## src/rtl/adc_input_pkg.sv

```systemverilog
// adc_input_pkg: shared state encoding and parameter defaults for the ADC capture path.
package adc_input_pkg;
    typedef enum logic [1:0] {IDLE, RUN, DRAIN} state_t;
    localparam int DATA_W_DEF = 16;
    localparam logic [15:0] TEST_INIT_DEF = 16'h0000;
endpackage

```

## src/rtl/adc_capture_ctrl.sv

```systemverilog
// adc_capture_ctrl: captures a fixed-length packet of ADC samples (or a test ramp)
// into a single-register AXI-Stream master with sticky overflow/complete status.
module adc_capture_ctrl
    import adc_input_pkg::*;
#(
    parameter int DATA_W = DATA_W_DEF,
    parameter logic [DATA_W-1:0] TEST_INIT = DATA_W'(TEST_INIT_DEF)
) (
    input  logic                m00_axis_aclk,
    input  logic                m00_axis_aresetn,
    input  logic [DATA_W-1:0]   smp_data,
    input  logic                smp_valid,
    input  logic [31:0]         cfg_dsize,
    input  logic                cfg_test,
    input  logic                cfg_start,
    output logic                sr_pc,
    output logic                sr_ovf,
    output logic                sr_busy,
    output logic                m00_axis_tvalid,
    output logic [DATA_W-1:0]   m00_axis_tdata,
    output logic [DATA_W/8-1:0] m00_axis_tstrb,
    output logic                m00_axis_tlast,
    input  logic                m00_axis_tready
);
    state_t            state_q, state_d;
    logic [31:0]       len_q, len_d, cnt_q, cnt_d;
    logic              mode_q, mode_d;
    logic [DATA_W-1:0] tcnt_q, tcnt_d, tdata_q, tdata_d;
    logic              tvalid_q, tvalid_d, tlast_q, tlast_d;
    logic              pc_q, pc_d, ovf_q, ovf_d;
    logic              hs, last_smp;

    assign hs       = tvalid_q & m00_axis_tready;
    // cnt_q never exceeds len_q-1, so the +1 cannot wrap even for a full 32-bit length
    assign last_smp = (cnt_q + 32'd1) == len_q;

    always_comb begin
        state_d  = state_q;
        len_d    = len_q;
        mode_d   = mode_q;
        cnt_d    = cnt_q;
        tcnt_d   = tcnt_q;
        tvalid_d = tvalid_q & ~hs;
        tlast_d  = tlast_q & ~hs;
        tdata_d  = tdata_q;
        pc_d     = pc_q;
        ovf_d    = ovf_q;
        case (state_q)
            IDLE: if (cfg_start && cfg_dsize != 32'd0) begin
                state_d = RUN;
                len_d   = cfg_dsize;
                mode_d  = cfg_test;
                cnt_d   = 32'd0;
                tcnt_d  = TEST_INIT;
                pc_d    = 1'b0;
                ovf_d   = 1'b0;
            end
            RUN: if (smp_valid) begin
                if (!tvalid_q || hs) begin
                    tvalid_d = 1'b1;
                    tdata_d  = mode_q ? tcnt_q : smp_data;
                    tlast_d  = last_smp;
                    cnt_d    = cnt_q + 32'd1;
                    tcnt_d   = tcnt_q + DATA_W'(1);
                    state_d  = last_smp ? DRAIN : RUN;
                end else begin
                    ovf_d = 1'b1;
                end
            end
            DRAIN: if (hs) begin
                state_d = IDLE;
                pc_d    = 1'b1;
            end
            default: state_d = IDLE;
        endcase
    end

    always_ff @(posedge m00_axis_aclk or negedge m00_axis_aresetn) begin
        if (!m00_axis_aresetn) begin
            state_q  <= IDLE;
            len_q    <= '0;
            mode_q   <= 1'b0;
            cnt_q    <= '0;
            tcnt_q   <= '0;
            tvalid_q <= 1'b0;
            tlast_q  <= 1'b0;
            tdata_q  <= '0;
            pc_q     <= 1'b0;
            ovf_q    <= 1'b0;
        end else begin
            state_q  <= state_d;
            len_q    <= len_d;
            mode_q   <= mode_d;
            cnt_q    <= cnt_d;
            tcnt_q   <= tcnt_d;
            tvalid_q <= tvalid_d;
            tlast_q  <= tlast_d;
            tdata_q  <= tdata_d;
            pc_q     <= pc_d;
            ovf_q    <= ovf_d;
        end
    end

    assign sr_pc           = pc_q;
    assign sr_ovf          = ovf_q;
    assign sr_busy         = state_q != IDLE;
    assign m00_axis_tvalid = tvalid_q;
    assign m00_axis_tdata  = tdata_q;
    assign m00_axis_tlast  = tlast_q;
    assign m00_axis_tstrb  = '1;
endmodule

```

## config.mk

```make
export PLATFORM = asap7
export DESIGN_NAME = adc_capture_ctrl
export DESIGN_NICKNAME = d
export VERILOG_FILES = /design/src/rtl/adc_input_pkg.sv /design/src/rtl/adc_capture_ctrl.sv
export SDC_FILE = /design/constraint.sdc
export NUM_CORES = 1
export LEC_CHECK = 0
export ABC_AREA = 1
export BUFFER_PORTS_ARGS = -buffer_cell BUFx2_ASAP7_75t_R
export CAP_MARGIN = 10
export CORE_ASPECT_RATIO = 2
export CORE_UTILIZATION = 46
export CORNER = WC
export CTS_CLUSTER_SIZE = 10
export DETAILED_ROUTE_END_ITERATION = 10
export PLACE_DENSITY_LB_ADDON = 0.1
export SLEW_MARGIN = 30
export SYNTH_ARGS = -nofsm -noshare
export SYNTH_HDL_FRONTEND = slang
export SYNTH_SLANG_ARGS = --single-unit
```

## constraint.sdc

```tcl
# times in ps, capacitances in fF
create_clock -name m00_axis_aclk -period 730 [get_ports m00_axis_aclk]
set_clock_uncertainty 5 [all_clocks]
set_input_delay 146 -clock m00_axis_aclk [delete_from_list [all_inputs] [get_ports m00_axis_aclk]]
set_output_delay 146 -clock m00_axis_aclk [all_outputs]
set_load 3 [all_outputs]
```

==> results of run 1 <==
cell usage after synthesis, drive strengths merged, types with 7 or more instances:
cell	number
AND3	32
OAI21	38
OR4	9
AO32	14
OA211	17
NAND2	103
AO22	7
DFFASRHQN	103
AO21	43
BUF	48
AND2	16
NAND3	17
XOR2	16
NOR2	103
INV	109
AOI21	41
OAI22	10
worst reg2reg max path, stage delays in order, from the launching register on:
cell         delay, ps
DFFASRHQNx1        122
NOR2x1              48
NAND2x2             50
NOR2x2              75
NAND2x1             74
NOR2x1              44
INVx1               30
NAND3x1             21
NAND2x1             24
NOR2x1              21
NAND2x1             19
NOR2x1              25
NAND3x1             42
OAI21x1             25
NAND2x1             21
state kept, by name (all words and copies together) (netlist names):
| register | cells |
|---|---|
| cnt_q | 32 |
| len_q | 32 |
| m00_axis_tdata | 16 |
| tcnt_q | 16 |
| state_q | 2 |
| m00_axis_tlast | 1 |
| m00_axis_tvalid | 1 |
| mode_q | 1 |
| sr_ovf | 1 |
| sr_pc | 1 |
power by group:
part           switching [mW]  internal, mW  total [mW]
registers              0.0307         0.157       0.188
logic                   0.134        0.0964       0.231
clock network          0.0453        0.0329      0.0782
total                   0.210         0.286       0.497
final cells by class:
cell class,instances,area (µm²)
fillers,1217,98.97
clock buffers,13,1.575
multi-input cells,494,51.82
clock inverters,3,0.2770
inverters,109,4.811
flip-flops and latches,103,39.05
tie cells,105,4.593
repair buffers,89,7.232
well taps,152,4.432
metrics by stage:
stage	total power [mW]	setup WS, ps
4_1_cts	0.4984	62.02
6_report	0.4974	54.39
3_3_place_gp	0.4190	78.84
5_1_grt	0.5159	36.16
3_5_place_dp	0.4225	67.86
2_1_floorplan	0.3785	140.4
final timing paths:
check	from	end	slack [ps]	depth (start not counted)
setup / recovery	cnt_q[2]$_DFFE_PN0P_	state_q[0]$_DFFE_PN0P_	54	14
hold / removal	m00_axis_aresetn	m00_axis_tvalid$_DFF_PN0_	28	1
setup reg to reg	cnt_q[2]$_DFFE_PN0P_	state_q[0]$_DFFE_PN0P_	54	14
hold reg to reg	m00_axis_tdata[3]$_DFFE_PN0P_	m00_axis_tdata[3]$_DFFE_PN0P_	77	1
max in group asynchronous	m00_axis_aresetn	m00_axis_tdata[2]$_DFFE_PN0P_	546	3
min in group m00_axis_aclk	cfg_dsize[7]	len_q[7]$_DFFE_PN0P_	61	2
routing by layer:
metal,global-route usage (%),vias up
M1,-,2645
M2,15.91,3924
M3,25.91,267
M4,1.977,64
M5,4.175,0
M6,0,0
M7,0,-
kinds of logic after synthesis:
| logic type | Yosys count |
|---|---|
| and+or+nand+nor | 292 |
| AOI/OAI and AO/OA | 180 |
| buffers and inverters | 157 |
| DFF | 103 |
| xor gates and xnor gates | 22 |
| other | 1 |
==> impl_metrics.tcl, run 1 <==
set metrics [dict create \
    outcome "finished, final reports clean" \
    cts_buffers 9 \
    synth.distinct_cells 34 \
    synthXorXnorAreaFrac_pct 3.540 \
    period_needed_ps 675.6 \
    viasPerCell 6.461 \
    design_area_um2 113.8 \
    hold_viol 0 \
    cts_tree "built" \
    critical-path-top-delay-family "simple AND/OR/NAND/NOR gates" \
    p_leak_nw 1001 \
    postRouteAntennaNets 0 \
    synth_simple_gate_area_share_pct 27.99 \
    postCtsSetupRepairBufs 0 \
    crit_fanout 12 \
    crit_buf_inv 1 \
    synthArstFlopShare_pct 100.0 \
    timing.fmax_mhz 1480 \
    synthTopCellsByArea "DFFASRHQNx1 39%, NOR2x1 8.7%, NAND2x1 8.6%" \
    setup_violations 0 \
    die_h_um 22.82 \
    slew_violations 0 \
    vias 6900 \
    critical_path.startpoint_type "register" \
    cap_violations 0 \
    grt_max_degree 69 \
    crit_type "reg2reg" \
    period_share_pct 92.55 \
    synth_warnings 1 \
    place_congestion 0.6144 \
    yosys.area.top_type "DFFASRHQNx1" \
    dieArea_um2 283.1 \
    cts_sinks 103 \
    final_cell_mix "107 x INVx1, 105 x TIEHIx1, 103 x DFFASRHQNx1" \
    hold_path_class "in2async" \
    cellPowerDensity_nw_per_um2 4371 \
    wire_per_inst_um 2.183 \
    crit_path_cell_trace "NOR2x1, NAND2x2, NOR2x2, NAND2x1, NOR2x1, INVx1, NAND3x1, NAND2x1, NOR2x1, NAND2x1, NOR2x1, NAND3x1, OAI21x1, NAND2x1" \
    cts_hold_buffers 0 \
    dp_hpwl_um 1848 \
    wl_m4_um 133 \
    synth_top_cell_area_share_pct 39.17 \
    synth_compound_gate_area_share_pct 20.45 \
    mostFrequentLayoutCell "INVx1" \
    drive_gt1_share_pct 19.43 \
    start_util_pct 46.85 \
    place.port_buffers 74 \
    synthCells 755 \
    ir_drop_mv 2.361 \
    synth_area_um2 99.68 \
    cts-root-buf "BUFx4" \
    holdWs_ps 27.70 \
    drt_pre_antenna_iters 4 \
    critPathRequiredTime_ps 800 \
    ys_seq_elements 103 \
    grt.total_usage_pct 10.13 \
    cp-end-kind "register" \
    rsz0062_at_grt "no" \
    ios 77 \
    placed_area_um2 111.3 \
    fp.dieW_um 12.41 \
    grt_pass1_wl_um 3521 \
    core_region_area_um2 212.8 \
    overflow 0 \
    worstSkewPairLatency_ps 104 \
    nets 965 \
    cts_resized 0 \
    dr_wl_m3_um 1454 \
    synth_flop_cell "DFFASRHQNx1" \
    synth_comb_area_leader "simple AND/OR/NAND/NOR gates" \
    clk_pin_slew_ps 48 \
    dp_cells 1050 \
    synthAdderAreaFrac_pct 0 \
    yosysSeqAreaShare_pct 39.17 \
    drc_errors 0 \
    syn_area_per_cell_um2 0.1320 \
    grt_pass1_vias 6798 \
    syn_to_final_growth_pct 14.14 \
    cpPeakStageDelay_ps 122 \
    antenna_cells 0 \
    final_util_pct 53.48 \
    finalSetupTns_ps 0 \
    clock_path_buffers 2 \
    crit_arrival_ps 746 \
    top_layer_used "M5" \
    cpMaxStageDelayCell "DFFASRHQNx1" \
    wirelength_um 2331 \
    drt_iter0_markers 145 \
    tightest_slew_ps 211.4 \
    maxSlewHeadroom_pct 33.93 \
    final_cells 1068 \
    m2Wirelength_um 633 \
    fp-row-count 76 \
    htreeDepth 3 \
]
Power figures use the tool's default switching activity.
==> run 2, diff against run 1 <==
--- a/config.mk
+++ b/config.mk
@@ -9,7 +9,7 @@
 export BUFFER_PORTS_ARGS = -buffer_cell BUFx2_ASAP7_75t_R
 export CAP_MARGIN = 10
 export CORE_ASPECT_RATIO = 2
-export CORE_UTILIZATION = 46
+export CORE_UTILIZATION = 58
 export CORNER = WC
 export CTS_CLUSTER_SIZE = 10
 export DETAILED_ROUTE_END_ITERATION = 10
==> run 2 against run 1 <==
Compared with the run above:
- sequential power is essentially flat
- clock-buffer cell count shrank 2
- total power shrank 0.67%
- wire length shrank 5.0%
- register-to-register slack got worse by 19 ps
- critical path depth did not move
- design area down 0.36%
- combinational power hardly changed
- worst setup slack got worse by 19 ps
- largest power group unchanged
==> impl_metrics.tcl, run 2 (same netlist as run 1, synthesis figures left out) <==
set metrics [dict create \
    antenna_cells 0 \
    clk_pin_slew_ps 48 \
    wirelength_um 2214 \
    dp_hpwl_um 1776 \
    final_util_pct 66.87 \
    grt.total_usage_pct 11.90 \
    cp-end-kind "register" \
    start_util_pct 58.80 \
    fin_ws_ps 35.13 \
    fp-row-count 68 \
    mostFrequentLayoutCell "INVx1" \
    slew_violations 0 \
    cap_violations 0 \
    die_h_um 20.54 \
    critPathRequiredTime_ps 799 \
    drive_gt1_share_pct 19.70 \
    wl_m4_um 134 \
    cts_resized 0 \
    period_needed_ps 694.9 \
    setup_violations 0 \
    cts-root-buf "BUFx4" \
    grtUsagem4_pct 1.875 \
    core_region_area_um2 169.5 \
    vias 6822 \
    cts_sinks 103 \
    cts_buffers 9 \
    gr-max-usage-layer "M3" \
    htreeDepth 3 \
    crit_fanout 12 \
    hold_path_class "in2async" \
    syn_to_final_growth_pct 13.73 \
    dieArea_um2 231.5 \
    largestRegisters "cnt_q x32, len_q x32" \
    worstRegToRegCells 14 \
    tightest_slew_ps 205.4 \
    hold_viol 0 \
    critical_path.startpoint_type "register" \
    ir_drop_mv 1.795 \
    fillCellCount 968 \
    viasPerCell 6.466 \
    r2r-start "cnt_q[2]$_DFFE_PN0P_" \
    crit_type "reg2reg" \
    cts_tree "built" \
    place_congestion 0.6444 \
    use_m3_pct 30.69 \
    postRouteAntennaNets 0 \
    wire_per_inst_um 2.099 \
    rsz0062_at_grt "no" \
    period_share_pct 95.19 \
    grt_pass1_wl_um 3424 \
    worstSkewPairLatency_ps 100 \
    cellPowerDensity_nw_per_um2 4358 \
    crit_path_start "cnt_q[2]$_DFFE_PN0P_" \
    overflow 0 \
    cts_hold_buffers 0 \
    drt_pre_antenna_iters 4 \
    p_leak_nw 999.2 \
    drt_iter0_markers 152 \
    fp.dieW_um 11.27 \
    ios 77 \
    pre_cts_slack_ps 47.47 \
    dr_wl_m3_um 1396 \
    drc_errors 0 \
    timing.fmax_mhz 1439 \
    maxSlewHeadroom_pct 35.82 \
    grt_max_degree 75 \
    final_cell_mix "107 x INVx1, 105 x TIEHIx1, 103 x DFFASRHQNx1" \
    grt_util_m2_pct 19.44 \
    nets 968 \
    m2Wirelength_um 589 \
    grt_pass1_vias 6760 \
    clock_path_buffers 2 \
    postCtsSetupRepairBufs 0 \
    place.port_buffers 74 \
    finalSetupTns_ps 0 \
    crit_arrival_ps 763 \
    holdWs_ps 30.49 \
    outcome "finished, final reports clean" \
]
run 2: changes by cell type in the layout (fill, tap and decap cells not counted), sizes merged:
cell and delta:
BUF +1, INV +2
run 2: worst paths after layout:
path,to,slack (ps)
setup / recovery,state_q[0]$_DFFE_PN0P_,35
hold / removal,m00_axis_tdata[12]$_DFFE_PN0P_,30
setup reg to reg,state_q[0]$_DFFE_PN0P_,35
hold reg to reg,m00_axis_tdata[4]$_DFFE_PN0P_,77
max in group asynchronous,cnt_q[14]$_DFFE_PN0P_,524
min in group m00_axis_aclk,mode_q$_DFFE_PN0P_,65
run 2: layout make-up:
| cell class | instances | area, µm² | area share (%) |
|---|---|---|---|
| clock buffer | 11 | 1.268 | 1.119 |
| clock inverter | 5 | 0.4957 | 0.4372 |
| inverter | 109 | 4.797 | 4.231 |
| multi-input combinational | 494 | 51.82 | 45.70 |
| sequential | 103 | 39.05 | 34.44 |
| tap | 136 | 3.966 | 3.498 |
| tie | 105 | 4.593 | 4.051 |
| timing repair buffer | 92 | 7.392 | 6.520 |
run 2: per-layer routing:
metal / vias to the layer above / share of wire, %
M7: - / 0
M5: 0 / 4.2
M3: 339 / 63
M6: 0 / 0
M4: 55 / 6.1
M1: 2651 / -
M2: 3777 / 27
run 2: through the flow:
step                      cell area (µm²)  total power [mW]  instances
after floorplan                     104.2            0.3785        859
after global placement              110.8            0.4170       1035
after detailed placement            111.0            0.4224       1037
after CTS                           112.7            0.4946       1053
after global routing                113.4            0.5114       1055
final                               113.4            0.4941       1055
run 2: power breakdown:
group          switching, mW  leakage, nW  total [mW]  internal [mW]
clock                 0.0459         29.9      0.0740         0.0281
combinational          0.133          750       0.230         0.0970
sequential            0.0322          219       0.190          0.157
run 2: critical path, stage by stage, from the launching register on:
cell	delay (ps)
DFFASRHQNx1	121
NOR2x1	48
NAND2x2	61
NOR2x2	80
NAND2x1	72
NOR2x1	44
INVx1	30
NAND3x1	20
NAND2x1	24
NOR2x1	22
NAND2x1	20
NOR2x1	27
NAND3x1	42
OAI21x1	24
NAND2x1	23
==> run 3, diff against run 2 <==
--- a/config.mk
+++ b/config.mk
@@ -7,13 +7,12 @@
 export LEC_CHECK = 0
 export ABC_AREA = 1
 export BUFFER_PORTS_ARGS = -buffer_cell BUFx2_ASAP7_75t_R
-export CAP_MARGIN = 10
 export CORE_ASPECT_RATIO = 2
 export CORE_UTILIZATION = 58
 export CORNER = WC
 export CTS_CLUSTER_SIZE = 10
 export DETAILED_ROUTE_END_ITERATION = 10
-export PLACE_DENSITY_LB_ADDON = 0.1
+export PLACE_DENSITY = 0.84
 export SLEW_MARGIN = 30
 export SYNTH_ARGS = -nofsm -noshare
 export SYNTH_HDL_FRONTEND = slang
==> run 3 against run 2 <==
Compared with the run above:
- sequential cell count stayed put
- largest cell class unchanged
- wire length is 3.4% lower
- worst setup slack improved by 45 ps
- core utilization increased by 0.50 points
- final cell count increased by 0.66%
- hold slack better by 17 ps
==> impl_metrics.tcl, run 3 (same netlist as run 1, synthesis figures left out) <==
set metrics [dict create \
    drive_gt1_share_pct 20.30 \
    cts_buffers 9 \
    mostFrequentLayoutCell "INVx1" \
    grt_pass1_vias 6668 \
    htreeDepth 3 \
    dp_hpwl_um 1717 \
    core_region_area_um2 169.5 \
    cts_hold_buffers 0 \
    grt.total_usage_pct 11.59 \
    finalSetupTns_ps 0 \
    cellPowerDensity_nw_per_um2 4403 \
    period_share_pct 89.00 \
    fillCellCount 899 \
    worstSkewPairLatency_ps 98 \
    cts_resized 0 \
    start_util_pct 58.80 \
    crit_type "reg2reg" \
    postCtsSetupRepairBufs 0 \
    outcome "finished, final reports clean" \
    vias 7061 \
    critical_path.startpoint_type "register" \
    clk_pin_slew_ps 42 \
    r2r-start "cnt_q[5]$_DFFE_PN0P_" \
    cts_tree "built" \
    die_h_um 20.54 \
    period_needed_ps 649.7 \
    place.port_buffers 74 \
    drt_iter0_markers 112 \
    wirelength_um 2138 \
    tightest_slew_ps 206.5 \
    reg2reg_slack_ps 80 \
    drt_pre_antenna_iters 4 \
    viasPerCell 6.649 \
    dieArea_um2 231.5 \
    register_area_um2 39.05 \
    wire_per_inst_um 2.013 \
    final_cells 1062 \
    crit_fanout 8 \
    critPathRequiredTime_ps 796 \
    syn_to_final_growth_pct 14.58 \
    nets 975 \
    worstRegToRegCells 13 \
    maxSlewHeadroom_pct 35.47 \
    cts-root-buf "BUFx4" \
    antenna_cells 0 \
    clock_path_buffers 2 \
    slew_violations 0 \
    ir_drop_mv 1.861 \
    drc_errors 0 \
    overflow 0 \
    crit_path_end "state_q[0]$_DFFE_PN0P_" \
    fp.dieW_um 11.27 \
    fp-row-count 68 \
    final_cell_mix "107 x INVx1, 105 x TIEHIx1, 103 x DFFASRHQNx1" \
    grt_pass1_wl_um 3349 \
    timing.fmax_mhz 1539 \
    timing.rr.end "state_q[0]$_DFFE_PN0P_" \
    grt_max_degree 41 \
    setup_violations 0 \
    cts_sinks 103 \
    multi_input_area_um2 51.82 \
    dp_cells 1044 \
    place_congestion 0.5914 \
    hold_path_class "in2async" \
    cap_violations 0 \
    ios 77 \
    crit_path_start "cnt_q[5]$_DFFE_PN0P_" \
    largestRegisters "cnt_q x32, len_q x32" \
    hold_viol 0 \
    p_leak_nw 1019 \
    crit_arrival_ps 716 \
    cp-end-kind "register" \
    rsz0062_at_grt "no" \
    postRouteAntennaNets 0 \
]
[run 3: cell count changes in the layout (fill, tap and decap cells not counted), moves of 2 or more]
cell,change
BUFx10,+2
BUFx2,+8
BUFx3,-2
BUFx5,-2
BUFx6f,+3
INVx4,-3
[run 3: report_power, final]
part | internal [mW] | total [mW] | switching (mW) | leakage, nW
Combinational | 0.0982 | 0.230 | 0.131 | 763
Clock | 0.0388 | 0.0824 | 0.0437 | 37.1
Sequential | 0.157 | 0.190 | 0.0328 | 219
Total | 0.294 | 0.503 | 0.208 | 1020
[run 3: worst max-delay path, cell delays in order (launching register included)]
cell         delay, ps
DFFASRHQNx1        118
NOR2x1              54
NAND2x1             52
NOR2x2              44
BUFx3               57
NAND2x2             30
NOR2x2              27
XOR2x2              62
AOI21x1             20
NAND2x1             27
NOR3x1              26
NAND3x1             49
OAI21x1             26
NAND2x1             22
[run 3: worst min path at each step]
stage | startpoint | endpoint | cells after the start
final | m00_axis_aresetn | cnt_q[4]$_DFFE_PN0P_ | 1
after detailed placement | m00_axis_tdata[14]$_DFFE_PN0P_ | m00_axis_tdata[14]$_DFFE_PN0P_ | 1
after global routing | m00_axis_aresetn | cnt_q[4]$_DFFE_PN0P_ | 1
after floorplan | m00_axis_tdata[0]$_DFFE_PN0P_ | m00_axis_tdata[0]$_DFFE_PN0P_ | 1
after global placement | m00_axis_tdata[6]$_DFFE_PN0P_ | m00_axis_tdata[6]$_DFFE_PN0P_ | 1
after CTS | m00_axis_aresetn | len_q[2]$_DFFE_PN0P_ | 1
[run 3: per-layer routing]
metal / vias to the layer above / global-route usage [%] / wire (µm)
M4: 68 / 2.688 / 183
M3: 432 / 27.70 / 1276
M6: 0 / 0 / 0
M7: - / 0 / 0
M1: 2665 / - / -
M5: 0 / 4.264 / 98
M2: 3896 / 20.78 / 579
[run 3: metrics by stage]
step / total power, mW / hold slack (ps) / setup WS, ps / utilization (%) / area [µm²]
2_1_floorplan: 0.3785 / 75.67 / 140.4 / - / 104.2
5_1_grt: 0.5195 / 40.73 / 53.31 / 67.37 / 114.2
3_3_place_gp: 0.4171 / 78.01 / 96.46 / 65.63 / 111.3
3_5_place_dp: 0.4203 / 78.85 / 86.15 / 65.98 / 111.9
6_report: 0.5029 / 47.02 / 80.27 / 67.37 / 114.2
4_1_cts: 0.5006 / 45.37 / 79.23 / 67.20 / 113.9
[run 3: final cells by class]
class,count,area share (%)
inverters,109,4.200
tie cells,105,4.021
repair buffers,99,6.944
flip-flops and latches,103,34.18
well taps,136,3.472
multi-input cells,494,45.37
clock inverters,2,0.1915
clock buffers,14,1.621
